`src/rtl/med_impulse_gate.sv`:
```
// Replaces impulses in a raw stream with the median of its 5-tap window, and counts them.
// Latency: 3 edges from dI capture to dO. No backpressure: one sample is accepted every clock.
module med_impulse_gate #(
  parameter int W       = 8,
  parameter int CW      = 16,
  parameter int RUN_MAX = 3
) (
  input  logic          clk,
  input  logic          rst_n,
  input  logic [W-1:0]  dI,
  input  logic [W-1:0]  tap,
  input  logic [W-1:0]  thr,
  input  logic          clr,
  output logic [W-1:0]  dO,
  output logic          vO,
  output logic          imp,
  output logic [CW-1:0] impCnt,
  output logic          alarm
);

  typedef enum logic [1:0] {IDLE, RUN, ALARM} state_t;

  localparam logic [3:0]    RUN_LIM = 4'(RUN_MAX);
  localparam logic [CW-1:0] CNT_MAX = '1;

  logic [W-1:0] d0, d1, d2;
  logic [2:0]   wc;
  logic         active;
  logic [W-1:0] diff;
  logic         hit;
  state_t       state, state_nxt;
  logic [3:0]   run, run_nxt, run_inc;

  assign active  = (wc == 3'd5);
  assign hit     = active && (diff > thr);
  assign run_inc = (run == 4'hF) ? run : run + 4'd1;

  // d2 lines up with the centre of the window that produced tap
  always_ff @(posedge clk or negedge rst_n) begin
    if (!rst_n) begin
      d0 <= '0;
      d1 <= '0;
      d2 <= '0;
      wc <= '0;
    end else begin
      d0 <= dI;
      d1 <= d0;
      d2 <= d1;
      if (wc != 3'd5) wc <= wc + 3'd1;
    end
  end

  always_comb begin
    if (d2 >= tap) diff = d2 - tap;
    else           diff = tap - d2;
  end

  always_ff @(posedge clk or negedge rst_n) begin
    if (!rst_n) begin
      dO  <= '0;
      imp <= 1'b0;
      vO  <= 1'b0;
    end else if (active) begin
      dO  <= hit ? tap : d2;
      imp <= hit;
      vO  <= 1'b1;
    end
  end

  // clr outranks a coincident hit: the hit is still output but never counted
  always_ff @(posedge clk or negedge rst_n) begin
    if (!rst_n) begin
      impCnt <= '0;
    end else if (clr) begin
      impCnt <= '0;
    end else if (hit && (impCnt != CNT_MAX)) begin
      impCnt <= impCnt + CW'(1);
    end
  end

  always_ff @(posedge clk or negedge rst_n) begin
    if (!rst_n) begin
      state <= IDLE;
      run   <= '0;
    end else begin
      state <= state_nxt;
      run   <= run_nxt;
    end
  end

  always_comb begin
    state_nxt = state;
    run_nxt   = run;
    if (clr) begin
      state_nxt = IDLE;
      run_nxt   = '0;
    end else if (active) begin
      case (state)
        IDLE: begin
          if (hit) begin
            run_nxt   = 4'd1;
            state_nxt = (RUN_LIM == 4'd1) ? ALARM : RUN;
          end
        end
        RUN: begin
          if (hit) begin
            run_nxt = run_inc;
            if (run_inc >= RUN_LIM) state_nxt = ALARM;
          end else begin
            run_nxt   = '0;
            state_nxt = IDLE;
          end
        end
        ALARM: begin
          run_nxt = hit ? run_inc : 4'd0;
        end
        default: begin
          state_nxt = IDLE;
          run_nxt   = '0;
        end
      endcase
    end
  end

  always_comb begin
    alarm = (state == ALARM);
  end

endmodule

```
`config.mk`:
```
export PLATFORM = ihp-sg13g2
export DESIGN_NAME = med_impulse_gate
export DESIGN_NICKNAME = d
export VERILOG_FILES = /design/src/rtl/med_impulse_gate.sv
export SDC_FILE = /design/constraint.sdc
export NUM_CORES = 1
export LEC_CHECK = 0
export BUFFER_PORTS_ARGS = -buffer_cell sg13g2_buf_2
export CELL_PAD_IN_SITES_DETAIL_PLACEMENT = 1
export CELL_PAD_IN_SITES_GLOBAL_PLACEMENT = 1
export CORE_AREA = 20 20 179 135
export DETAILED_ROUTE_END_ITERATION = 12
export DIE_AREA = 0 0 199 155
export PLACE_DENSITY_LB_ADDON = 0.1
export SYNTH_ARGS = -nofsm -noshare
export SYNTH_HDL_FRONTEND = slang
export SYNTH_SLANG_ARGS = --single-unit
export TNS_END_PERCENT = 20
```
`constraint.sdc`:
```
create_clock -name clk -period 4.9 [get_ports clk]
set_input_delay 0.98 -clock clk [delete_from_list [all_inputs] [get_ports clk]]
set_output_delay 0.98 -clock clk [all_outputs]
set_load 0.02 [all_outputs]
```
Word-level counts from Yosys, hierarchy flattened
Cells that the tools add are included.

operators by class
  $add $sub $neg = 5
  $mul = 0
  divide/modulo/power cells = 0
  order comparisons = 3
  equal/unequal tests = 9
  shifts and indexed selects = 0
  mux-type cells = 16
  bitwise gates (word level) = 0
  reductions and logical operators = 8

operators with widths
  cell                                                                count
  2-to-1 mux 16 bit                                                   2
  2-to-1 mux 4 bit                                                    5
  adder 16 x 1 -> 16 bit (second input constant)                      1
  2-to-1 mux 8 bit                                                    2
  inequality test 16 bit (second input constant)                      1
  subtractor 8 bit                                                    2
  2-to-1 mux 2 bit                                                    5
  greater-or-equal comparator 8 bit                                   1
  > comparator 8 bit                                                  1
  case mux 4 bit (2 select lines)                                     1
  inequality test 3 bit (second input constant)                       2
  case mux 2 bit (3 select lines)                                     1
  adder 4 x 1 -> 4 bit (second input constant)                        1
  equality test 4 bit (second input constant)                         1
  greater-or-equal comparator 4 x 2 -> 1 bit (second input constant)  1
  inequality test 4 bit (second input constant)                       1
  AND reduction 4 bit                                                 1
  nonzero test 2 bit                                                  2
  adder 3 x 1 -> 3 bit (second input constant)                        1
  equality test 3 bit (second input constant)                         1
  equality test 2 x 1 -> 1 bit (second input constant)                1
  equality test 2 bit (second input constant)                         1
  logical AND 1 bit                                                   2
  zero test 2 bit                                                     1
  other kinds (3)                                                     3

word-level totals
  bits in registers = 59
  latch bits = 0
  memory bits (writable) = 0
  bits in read-only memories = 0
  input bits = 27
  output and inout port bits = 27
  word-level logic and storage cells = 51
  memories = 0

Depth between registers and ports, before layout
Gate-level depths: netlist (run 1).

  depth after elaboration = 8
  depth in mapped cells = 18
  mapped depth without buffers = 12

Worst setup path before layout (run 1)
Ideal clock, no wire load.

  kind = input -> register
  start point = input tap[0]
  end point = register run[2]
  arrival = 2.955 ns
  data required time = 4.762 ns
  setup slack = 1.806 ns
  stages = 16
  buffers on the path = 4
  cells stage by stage = buf_2 > nor2b_2 > o21ai_1 > buf_1 > and4_1 > buf_8 > nor3_2 > a221oi_1 > mux2_1 > nand4_1 > nor4_2 > nor2_2 > a21oi_2 > buf_8 > nand3_1 > a221oi_1

on the way
  word-level cells in the longest chain between the ends = 8

ends and longest elaborated chain
  what                                            line      source
  start: declaration                              11        input logic [W-1:0] tap,
  subtractor 8 bit, or another cell as far along  55        else diff = tap - d2;
  2-to-1 mux 8 bit *                              54        if (d2 >= tap) diff = d2 - tap;
  > comparator 8 bit *                            35        assign hit = active && (diff > thr);
  logical AND 1 bit *                             35
  2-to-1 mux 4 bit                                106, 115
  case mux 4 bit (2 select lines)                 98        case (state)
  2-to-1 mux 4 bit                                97        end else if (active) begin
  2-to-1 mux 4 bit                                94        if (clr) begin
  end signal: assignment                          87        run <= run_nxt;
  end: declaration                                32        logic [3:0] run, run_nxt, run_inc;

Every way passes the cells marked *; elsewhere a longest branch is shown, timed or not. The select of a mux whose other input is x is not followed.
A chain may end at the register's enable or synchronous reset.

Worst setup path in the final report (run 1)
  start point = input tap[5]
  end point = register impCnt[2]

on the way
  word-level cells in the longest chain between the ends = 6

ends and longest elaborated chain
  what                                            line  source
  subtractor 8 bit, or another cell as far along  55
  2-to-1 mux 8 bit *                              54
  > comparator 8 bit *                            35
  logical AND 1 bit *                             35
  logical AND 1 bit *                             76    end else if (hit && (impCnt != CNT_MAX)) begin
  nonzero test 2 bit (no source line) *           n/a
  end signal: assignment                          77    impCnt <= impCnt + CW'(1);
  end: declaration                                17    output logic [CW-1:0] impCnt,

Every way passes the cells marked *; elsewhere a longest branch is shown, timed or not.

==> results of run 1 <==
==> synthesized netlist by cell type <==
cell type	count	area [sq um]
buf_1	14	102
nor3_2	1	16.3
xor2_1	3	43.5
nand2b_2	2	29.0
nor2b_2	3	38.1
nand2_1	49	356
mux2_1	17	308
buf_4	2	29.0
a21oi_2	7	102
and2_2	1	10.9
a21o_1	7	88.9
a22oi_1	6	65.1
and4_1	4	58.1
buf_16	1	45.4
a21oi_1	31	281
and3_1	9	114
nor3_1	14	127
nand4_1	15	163
buf_8	4	94.3
nor2b_1	17	154
and2_1	17	154
nor4_1	6	65.3
o21ai_1	47	426
nor2_1	51	370
nor2_2	3	32.7
or4_1	13	189
nand3b_1	2	25.4
dfrbpq_1	59	2890
buf_2	20	181
xnor2_1	6	87.1
nor4_2	4	87.1
a221oi_1	22	319
nand2_2	2	21.8
or3_1	2	25.4
nand3_1	31	281
inv_1	25	136
or2_1	5	45.4
nand2b_1	24	218
==> worst paths after layout <==
kind / startpoint / to / cells after the start / slack, ns
max: tap[5] / impCnt[2]$_DFFE_PN0P_ / 15 / 1.12
min: d1[2]$_DFF_PN0_ / d2[2]$_DFF_PN0_ / 0 / 0.19
max reg2reg: d2[5]$_DFF_PN0_ / impCnt[2]$_DFFE_PN0P_ / 14 / 1.62
min reg2reg: d1[2]$_DFF_PN0_ / d2[2]$_DFF_PN0_ / 0 / 0.19
max in group asynchronous: rst_n / dO[1]$_DFFE_PN0P_ / 5 / 3.06
min in group asynchronous: rst_n / impCnt[14]$_DFFE_PN0P_ / 1 / 0.91
==> metrics by stage <==
step           cell area, sq um  worst slack [ns]
3_3_place_gp               8040              1.00
2_1_floorplan              7780              1.81
6_report                   8820              1.12
4_1_cts                    8820              1.20
3_5_place_dp               8040             0.904
5_1_grt                    8820             0.926
==> report_power, final <==
group          switching (mW)  internal (mW)  total, mW
registers              0.0199          0.686      0.706
logic                   0.168         0.0939      0.261
clock network           0.187          0.490      0.678
==> worst max-delay path, delay by kind of cell <==
kind | cells | cell delay, ns
buf+inv | 3 | 0.45
simple gates | 5 | 0.86
mux | 1 | 0.18
compound gates | 6 | 1.47
==> final cells by class <==
cell class / instances / area [sq um] / area share
clock inverter: 5 / 27.2 / 0.00309
timing repair buffer: 85 / 713 / 0.0808
sequential: 59 / 2890 / 0.328
clock buffer: 17 / 749 / 0.0850
inverter: 25 / 136 / 0.0154
multi-input combinational: 421 / 4300 / 0.488
==> logic make-up after synthesis <==
logic type                share of synthesized area
AOI/OAI and AO/OA                             0.165
xor gates and xnor gates                     0.0168
buffers and inverters                        0.0755
DFF                                           0.371
muxes                                        0.0396
and+or+nand+nor                               0.332
==> per-layer routing <==
| layer | GRT usage | vias to the layer above | share of wire |
|---|---|---|---|
| Metal5 | 0 | - | 0 |
| Metal4 | 0 | 0 | 0.016 |
| Metal3 | 0.154 | 56 | 0.53 |
| Metal2 | 0.173 | 1945 | 0.46 |
| Metal1 | - | 2098 | - |
==> sequential cells by signal, summed over array words and instances (netlist names) <==
register	count
d0	8
d1	8
d2	8
dO	8
imp	1
impCnt	16
run	4
state	2
vO	1
wc	3
==> metrics.md, run 1 <==
| Metric | Value |
|---|---|
| TritonCTS Buffers | 17 |
| Drt drc | 0 |
| Die height | roughly 160 um |
| Global router's overall resource usage | 0.0815 |
| CP startpoint kind | input port |
| Power, Total | 1.65 mW |
| CTS sink cnt | 59 |
| Max-fanout violation count | 1 |
| N_diodes | 0 |
| Slew headroom | 0.802 |
| Initial Utilization | 0.448 |
| Most frequent cells in the layout | 59 x dfrbpq_1, 53 x buf_2, 51 x nor2_1, 49 x nand2_1, 47 x o21ai_1 |
| CTS max path bufs | 2 |
| Routed WL | 18300 um |
| 1st-pass router iterations | 4 |
| Metal3 WL post-DR | 9670 um |
| Min Hold Slack | 0.191 ns |
| Nets | 636 |
| Final hold viol count | 0 |
| Final ANT Viol Nets | 0 |
| Share of cells above drive strength 1 | 0.152 |
| Root buf cell | buf_8 |
| HP Class | reg2reg |
| Fin crit share | 0.772 |
| Final worst path period need | about 3.8 ns |
| Metal4 Wirelength | approximately 290 um |
| Critical Path Fanout Max | 7 |
| Worst skew pair latency | slightly below 0.3 ns |
| Final non-filler cell total | 612 |
| YS warnings | 1 |
| HPWL Detailed | 14300 um |
| Filler cell count in the final layout | 1221 |
| Via-to-Cell Ratio | 6.70 |
| Pwr dens | 187 mW/mm^2 |
| Failing checks | fanout limit |
| Routed len/inst | 29.9 um |
| Most common cell on crit path | a221oi_1 |
| Netlist cell types | 38 |
| CTS tree | built |
| Crit-path cells | buf_2 > nand2b_1 > a221oi_1 > and2_1 > nand3_1 > a21oi_1 > nor2_1 > a221oi_1 > nand2_1 > a221oi_1 > a21oi_2 > buf_1 > buf_1 > a21oi_1 > mux2_1 |
| Tapcell Cnt | 0 |
| CP endpoint kind | flop |
| Core area | 0.0174 sq mm |
| Post-Synthesis Cells | about 550 |
| Status | complete, but fails checks |
| Synthesized area | 0.00778 sq mm |
| Crit path DAT | 3.95 ns |
| Static Leak | 528 nW |
| Metal2 Routed Length | 8350 um |
| First-pass GRT wire length | between 20000 and 30000 um |
| RSZ-0062 raised after global routing | false |
| Width of the die | 199 um |
| Max-cap viol count | 0 |
| Ports | 54 |
| Largest net degree at the start of global routing | 17 |
| Final Setup Violations | 0 |
| Slowest cell on crit path | a221oi_1 |
| Commonest non-fill, non-tap cell in the layout | dfrbpq_1 |
| Via count | 4099 |
| Number of global-route vias before repair | 4510 |
| CTS resizes | 0 |
| CTS clk-pin slew, worst paths | 0.03 ns |
| GR Overflow Total | 0 |
| Final Max Tran Viols | 0 |
| Post-Route Skew | between 0.006 and 0.007 ns |
| Initial antenna violation count | 0 |
| Post-CTS Hold Buffers | 0 |
| Maximum vdd drop | approximately 2200 uV |
| Detailed Route Iter0 Violations | 196 |
| Worst slew pin tran | 0.498 ns |
| Sequential area share after synthesis | 0.371 |
| Post-Place Cells | 590 |
| Die ar. | 0.0308 sq mm |
| Placer Congestion | 0.506 |
| Post-CTS Setup Inserts | 0 |
| Post-synth net total | 573 |
| Util after Layout | 0.508 |
| CP required | 5.07 ns |
| #FFs+latches synth | 59 |
| H-tree depth | 4 |
| Num rows | 29 |
| Area Overhead vs Synth | 13.3% |
| Final setup TNS | 0 ns |
| CP peak stage delay | 0.45 ns |
| Peak Freq | 264 MHz |
| Setup CP Type | in2reg |
| Avg Cell Area, Syn | 14.3 sq um |
| # port buffers | between 50 and 60 |
Note: power is estimated with default switching activity, not from simulation.
==> inputs of run 2 (changes only) <==
--- a/config.mk
+++ b/config.mk
@@ -8,9 +8,9 @@
 export BUFFER_PORTS_ARGS = -buffer_cell sg13g2_buf_2
 export CELL_PAD_IN_SITES_DETAIL_PLACEMENT = 1
 export CELL_PAD_IN_SITES_GLOBAL_PLACEMENT = 1
-export CORE_AREA = 20 20 179 135
+export CORE_AREA = 20 20 184 138
 export DETAILED_ROUTE_END_ITERATION = 12
-export DIE_AREA = 0 0 199 155
+export DIE_AREA = 0 0 204 158
 export PLACE_DENSITY_LB_ADDON = 0.1
 export SYNTH_ARGS = -nofsm -noshare
 export SYNTH_HDL_FRONTEND = slang
==> constraint.sdc (replaced) <==
create_clock -name clk -period 3.4 [get_ports clk]
set_input_delay 0.68 -clock clk [delete_from_list [all_inputs] [get_ports clk]]
set_output_delay 0.68 -clock clk [all_outputs]
set_load 0.02 [all_outputs]
==> metrics.md, run 2 (synthesis results as in run 1) <==
| Metric | Value |
|---|---|
| Area Overhead vs Synth | 14.5% (was 13.3%) |
| # port buffers | 53 (unchanged) |
| Final Setup Violations | 0 (unchanged) |
| Via-to-Cell Ratio | 6.56 (was 6.70) |
| Share of cells above drive strength 1 | 0.156 (was 0.152) |
| First-pass GRT wire length | 29000 um (was 29100 um) |
| CTS clk-pin slew, worst paths | 0.03 ns (about the same) |
| Final worst path period need | roughly 3.2 ns |
| Cell Int Power | 1.84 mW (was 1.27 mW) |
| CP startpoint kind | input port (unchanged) |
| HP Class | reg2reg (unchanged) |
| Fin worst setup slack | 0.228 ns (was 1.12 ns) |
| Critical Path Fanout Max | 8 (was 7) |
| Top reg by flops | impCnt (unchanged) |
| TritonCTS Buffers | 17 (unchanged) |
| Final setup TNS | 0 ns (unchanged) |
| Global router's overall resource usage | 0.0781 (was 0.0815) |
| Sw frac | 0.230 (was 0.228) |
| Static Leak | 595 nW (was 528 nW) |
| Root buf cell | buf_8 (unchanged) |
| Number of global-route vias before repair | 4559 (was 4510) |
| Final Max Tran Viols | 0 (unchanged) |
| Maximum vdd drop | 6110 uV (was 2190 uV) |
| Initial antenna violation count | 0 (unchanged) |
| Largest net degree at the start of global routing | 17 (unchanged) |
| CTS sink cnt | 59 (unchanged) |
| Largest register FFs | 16 (unchanged) |
| HPWL Detailed | 14200 um (was 14300 um) |
| Power, Total | 2.39 mW (was 1.65 mW) |
| Fin crit share | 0.933 |
| Core area | 0.0186 sq mm (was 0.0174 sq mm) |
| CP required | 3.56 ns (was 5.07 ns) |
| Routed WL | 18200 um (was 18300 um) |
| Post-CTS Setup Inserts | 0 (unchanged) |
| Worst skew pair latency | 0.29 ns (about the same) |
| Failing checks | fanout limit (unchanged) |
| Commonest non-fill, non-tap cell in the layout | dfrbpq_1 (unchanged) |
| CTS tree | built (unchanged) |
| Ports | 54 (unchanged) |
| Drt drc | 0 (unchanged) |
| Placer Congestion | 0.502 (was 0.506) |
| Sw Pwr | 0.550 mW (was 0.375 mW) |
| CP endpoint kind | flop (unchanged) |
| Comb pwr share | 0.161 (was 0.159) |
| Final ANT Viol Nets | 0 (unchanged) |
| Peak Freq | 315 MHz |
| 1st-pass router iterations | 4 (unchanged) |
| Die height | 158 um (was 155 um) |
| CTS max path bufs | 2 (unchanged) |
| Flop2flop setup slack | 0.43 ns (was 1.62 ns) |
| Seq pwr share | 0.425 (was 0.429) |
| Status | complete, but fails checks (unchanged) |
| Nets | 646 (was 636) |
| RSZ-0062 raised after global routing | false (unchanged) |
| Max-cap viol count | 0 (unchanged) |
| Initial Utilization | 0.419 (was 0.448) |
| Post-CTS Hold Buffers | 0 (unchanged) |
| Crit path DAT | 3.34 ns (was 3.95 ns) |
| Place WS | 0.0270 ns (was 0.904 ns) |
| Setup CP Type | in2reg (unchanged) |
| Num rows | 30 (was 29) |
| Final hold viol count | 0 (unchanged) |
| Pwr dens | 268 mW/mm^2 (was 187 mW/mm^2) |
| Post-Route Skew | 0.00462 ns (was 0.00700 ns) |
| Width of the die | 204 um (was 199 um) |
| Detailed Route Iter0 Violations | 163 (was 196) |
| GR Overflow Total | 0 (unchanged) |
| Worst slew pin tran | 0.496 ns (was 0.498 ns) |
| Most frequent cells in the layout | 59 x dfrbpq_1, 56 x buf_2, 51 x nor2_1, 49 x nand2_1, 47 x o21ai_1 (was 59 x dfrbpq_1, 53 x buf_2, 51 x nor2_1, 49 x nand2_1, 47 x o21ai_1) |
| Clock Power Share | 0.413 (was 0.412) |
| CTS resizes | 0 (unchanged) |
| Via count | 4079 (was 4099) |
| Routed len/inst | 29.3 um (was 29.9 um) |
| Die ar. | 0.0322 sq mm (was 0.0308 sq mm) |
| Tapcell Cnt | 0 (unchanged) |
| Slew headroom | 0.802 (about the same) |
| N_diodes | 0 (unchanged) |
| H-tree depth | 4 (unchanged) |
| Max-fanout violation count | 1 (unchanged) |
==> run 2: changes by cell type in the layout (fill, tap and decap cells not counted), sizes merged <==
cell | previous run | this run
buf | 102 | 112
==> run 2: path summary, 6_finish.rpt <==
path,start,to,depth (start not counted)
min in group asynchronous,rst_n,state[0]$_DFFE_PN0P_,1
max reg2reg,d2[5]$_DFF_PN0_,dO[0]$_DFFE_PN0P_,14
max,tap[5],dO[0]$_DFFE_PN0P_,15
max in group asynchronous,rst_n,d2[1]$_DFF_PN0_,4
min reg2reg,d1[0]$_DFF_PN0_,d2[0]$_DFF_PN0_,0
min,d1[0]$_DFF_PN0_,d2[0]$_DFF_PN0_,0
==> run 2: metrics by stage <==
stage | cells | cell area, sq um | hold WS, ns | util
after floorplan | 546 | 7780 | 0.184 | -
after global placement | 600 | 8140 | 0.184 | 0.438
after detailed placement | 600 | 8140 | 0.185 | 0.438
after CTS | 622 | 8910 | 0.189 | 0.480
after global routing | 622 | 8910 | 0.194 | 0.480
final | 622 | 8910 | 0.191 | 0.480
==> run 2: layout make-up <==
cell class,instances,area [sq um]
fillers,1318,9650
multi-input cells,421,4300
flip-flops and latches,59,2890
repair buffers,95,807
clock buffers,17,749
inverters,25,136
clock inverters,5,27.2
==> run 2: worst max-delay path: stages <==
cell and delay, ns:
buf_2 0.08, nand2b_1 0.16, a221oi_1 0.46, nand2_2 0.22
nor3_2 0.27, o21ai_1 0.12, a221oi_1 0.21, nand4_1 0.19
nor4_2 0.18, nor2_2 0.12, o21ai_1 0.15, buf_8 0.12
buf_1 0.15, or3_1 0.13, nand3_1 0.09
==> run 2: power groups by stage <==
stage | clock network [mW] | logic [mW] | registers [mW]
6_report | 0.988 | 0.386 | 1.02
5_1_grt | 1.04 | 0.425 | 1.02
4_1_cts | 1.00 | 0.386 | 1.02
3_5_place_dp | 0 | 0.381 | 1.02
3_3_place_gp | 0 | 0.376 | 1.02
2_1_floorplan | 0 | 0.258 | 1.03
==> run 2: routing by layer <==
metal | up-vias | routed length (um) | GRT usage
Metal5 | - | 0 | 0
Metal1 | 2122 | - | -
Metal2 | 1915 | 8410 | 0.165
Metal3 | 42 | 9640 | 0.148
Metal4 | 0 | 155 | 0
==> inputs of run 3 (changes only) <==
--- a/config.mk
+++ b/config.mk
@@ -8,10 +8,11 @@
 export BUFFER_PORTS_ARGS = -buffer_cell sg13g2_buf_2
 export CELL_PAD_IN_SITES_DETAIL_PLACEMENT = 1
 export CELL_PAD_IN_SITES_GLOBAL_PLACEMENT = 1
-export CORE_AREA = 20 20 184 138
+export CORE_AREA = 20 20 188 141
 export DETAILED_ROUTE_END_ITERATION = 12
-export DIE_AREA = 0 0 204 158
+export DIE_AREA = 0 0 208 161
 export PLACE_DENSITY_LB_ADDON = 0.1
+export RECOVER_POWER = 100
 export SYNTH_ARGS = -nofsm -noshare
 export SYNTH_HDL_FRONTEND = slang
 export SYNTH_SLANG_ARGS = --single-unit
==> metrics.md, run 3 (synthesis results as in run 1) <==
| Metric | Value |
|---|---|
| Placer Congestion | 0.499 (was 0.502) |
| CTS resizes | 0 (unchanged) |
| Crit path DAT | 3.19 ns (was 3.34 ns) |
| Pwr dens | 268 mW/mm^2 (about the same) |
| Worst skew pair latency | 0.29 ns (about the same) |
| Final ANT Viol Nets | 0 (unchanged) |
| Critical Path Fanout Max | 8 (unchanged) |
| HP Class | reg2reg (unchanged) |
| Metal3 Usage GRT | 0.146 (was 0.148) |
| Share of cells above drive strength 1 | 0.104 (was 0.156) |
| Final Max Tran Viols | 0 (unchanged) |
| H-tree depth | 4 (unchanged) |
| Filler cell count in the final layout | 1426 (was 1318) |
| Status | complete, but fails checks (unchanged) |
| Final setup TNS | 0 ns (unchanged) |
| FF-to-FF Start | d2[2]$_DFF_PN0_ (was d2[5]$_DFF_PN0_) |
| Post-CTS Hold Buffers | 0 (unchanged) |
| Final hold viol count | 0 (unchanged) |
| Drt drc | 0 (unchanged) |
| CTS tree | built (unchanged) |
| Final Setup Violations | 0 (unchanged) |
| Post-Place Cells | 601 (was 600) |
| Core area | 0.0196 sq mm (was 0.0186 sq mm) |
| Worst slew pin tran | 0.313 ns (was 0.496 ns) |
| Max-cap viol count | 0 (unchanged) |
| Largest register FFs | 16 (unchanged) |
| N_diodes | 0 (unchanged) |
| Via count | 4113 (was 4079) |
| Crit path from | tap[2] (was tap[5]) |
| Largest net degree at the start of global routing | 17 (unchanged) |
| CTS sink cnt | 59 (unchanged) |
| CP required | 3.56 ns (about the same) |
| Final non-filler cell total | 625 (was 622) |
| Most frequent cells in the layout | 68 x buf_1, 59 x dfrbpq_1, 51 x nor2_1, 49 x nand2_1, 47 x o21ai_1 (was 59 x dfrbpq_1, 56 x buf_2, 51 x nor2_1, 49 x nand2_1, 47 x o21ai_1) |
| Failing checks | fanout limit (unchanged) |
| RSZ-0062 raised after global routing | false (unchanged) |
| Peak Freq | 330 MHz (was 315 MHz) |
| Die height | 161 um (was 158 um) |
| Via-to-Cell Ratio | 6.58 (was 6.56) |
| Slew headroom | 0.875 (was 0.802) |
| Initial Utilization | 0.396 (was 0.419) |
| Ports | 54 (unchanged) |
| Min-Delay Startpoint | d1[5]$_DFF_PN0_ (was d1[0]$_DFF_PN0_) |
| Root buf cell | buf_8 (unchanged) |
| Initial antenna violation count | 0 (unchanged) |
| Number of global-route vias before repair | 4470 (was 4559) |
| Commonest non-fill, non-tap cell in the layout | buf_1 (was dfrbpq_1) |
| Setup CP Type | in2reg (unchanged) |
| Routed WL | 18400 um (was 18200 um) |
| Global router's overall resource usage | 0.0758 (was 0.0781) |
| Layer with the highest usage | Metal2 (unchanged) |
| Nets | 649 (was 646) |
| Detailed Route Iter0 Violations | 148 (was 163) |
| Metal4 Track Usage GR | 0 (unchanged) |
| First-pass GRT wire length | 29200 um (was 29000 um) |
| TritonCTS Buffers | 17 (unchanged) |
| 1st-pass router iterations | 4 (unchanged) |
| # port buffers | 53 (unchanged) |
| GR Overflow Total | 0 (unchanged) |
| Maximum vdd drop | 9750 uV (was 6110 uV) |
| Final worst path period need | 3.03 ns (was 3.17 ns) |
| Static Leak | 656 nW (was 595 nW) |
| Num rows | 31 (was 30) |
| Die ar. | 0.0335 sq mm (was 0.0322 sq mm) |
| Routed len/inst | 29.5 um (was 29.3 um) |
| Post-CTS Setup Inserts | 0 (unchanged) |
| Post-Route Skew | 0.00539 ns (was 0.00462 ns) |
| CP endpoint kind | flop (unchanged) |
| CTS clk-pin slew, worst paths | 0.03 ns (about the same) |
| Tapcell Cnt | 0 (unchanged) |
| CP startpoint kind | input port (unchanged) |
| Max-fanout violation count | 1 (unchanged) |
| Area Overhead vs Synth | 14.0% (was 14.5%) |
| HPWL Detailed | 14700 um (was 14200 um) |
| Fin crit share | 0.892 (was 0.933) |
| Width of the die | 208 um (was 204 um) |
| Util after Layout | 0.452 (was 0.480) |
| CTS max path bufs | 2 (unchanged) |
| Top reg by flops | impCnt (unchanged) |
| Metal2 usage | 0.157 (was 0.165) |
## run 3: changes by cell type in the layout (fill, tap and decap cells not counted), sizes merged
cell and change:
buf +3
## run 3: report_power, final
part	internal [mW]	switching, mW	total, mW
combinational	0.144	0.241	0.386
sequential	0.989	0.0286	1.02
clock	0.707	0.270	0.977
## run 3: path summary, 6_finish.rpt
| path | endpoint | slack (ns) | cells past startpoint |
|---|---|---|---|
| min reg2reg | d2[5]$_DFF_PN0_ | 0.19 | 0 |
| max | dO[2]$_DFFE_PN0P_ | 0.37 | 15 |
| max reg2reg | dO[2]$_DFFE_PN0P_ | 0.58 | 14 |
| min in group asynchronous | imp$_DFFE_PN0P_ | 0.64 | 1 |
| min | d2[5]$_DFF_PN0_ | 0.19 | 0 |
| max in group asynchronous | d2[1]$_DFF_PN0_ | 1.86 | 5 |
## run 3: final cells by class
cell class	instances	area, sq um	area share
clock buffers	17	749	0.0844
clock inverters	5	27.2	0.00307
inverters	25	136	0.0153
multi-input cells	421	4280	0.482
flip-flops and latches	59	2890	0.326
repair buffers	98	795	0.0896
## run 3: per-layer routing
layer	wire, um	vias to the layer above	part of all wire
Metal1	-	2130	-
Metal4	171	2	0.0093
Metal5	30	-	0.0016
Metal2	8440	1930	0.46
Metal3	9790	51	0.53
## run 3: worst max-delay path: stages
cell and delay [ns]:
buf_2 0.08, xor2_1 0.26, nor2_1 0.18, and4_1 0.21, nor3_2 0.29, a221oi_1 0.22
mux2_1 0.20, nand4_1 0.17, nor4_2 0.18, nor2_2 0.12, o21ai_1 0.13, buf_2 0.14
buf_2 0.13, or4_1 0.10, nand3_1 0.08
## run 3: per-stage QoR
| step | hold WS, ns | setup WS, ns | power (mW) | area (sq um) |
|---|---|---|---|---|
| detailed placement | 0.185 | -0.0576 | 1.41 | 8160 |
| CTS | 0.192 | 0.232 | 2.40 | 8940 |
| global placement | 0.184 | -0.0802 | 1.41 | 8160 |
| finish | 0.190 | 0.368 | 2.38 | 8870 |
| floorplan | 0.184 | 0.606 | 1.29 | 7780 |
| global route | 0.192 | 0.153 | 2.47 | 8870 |
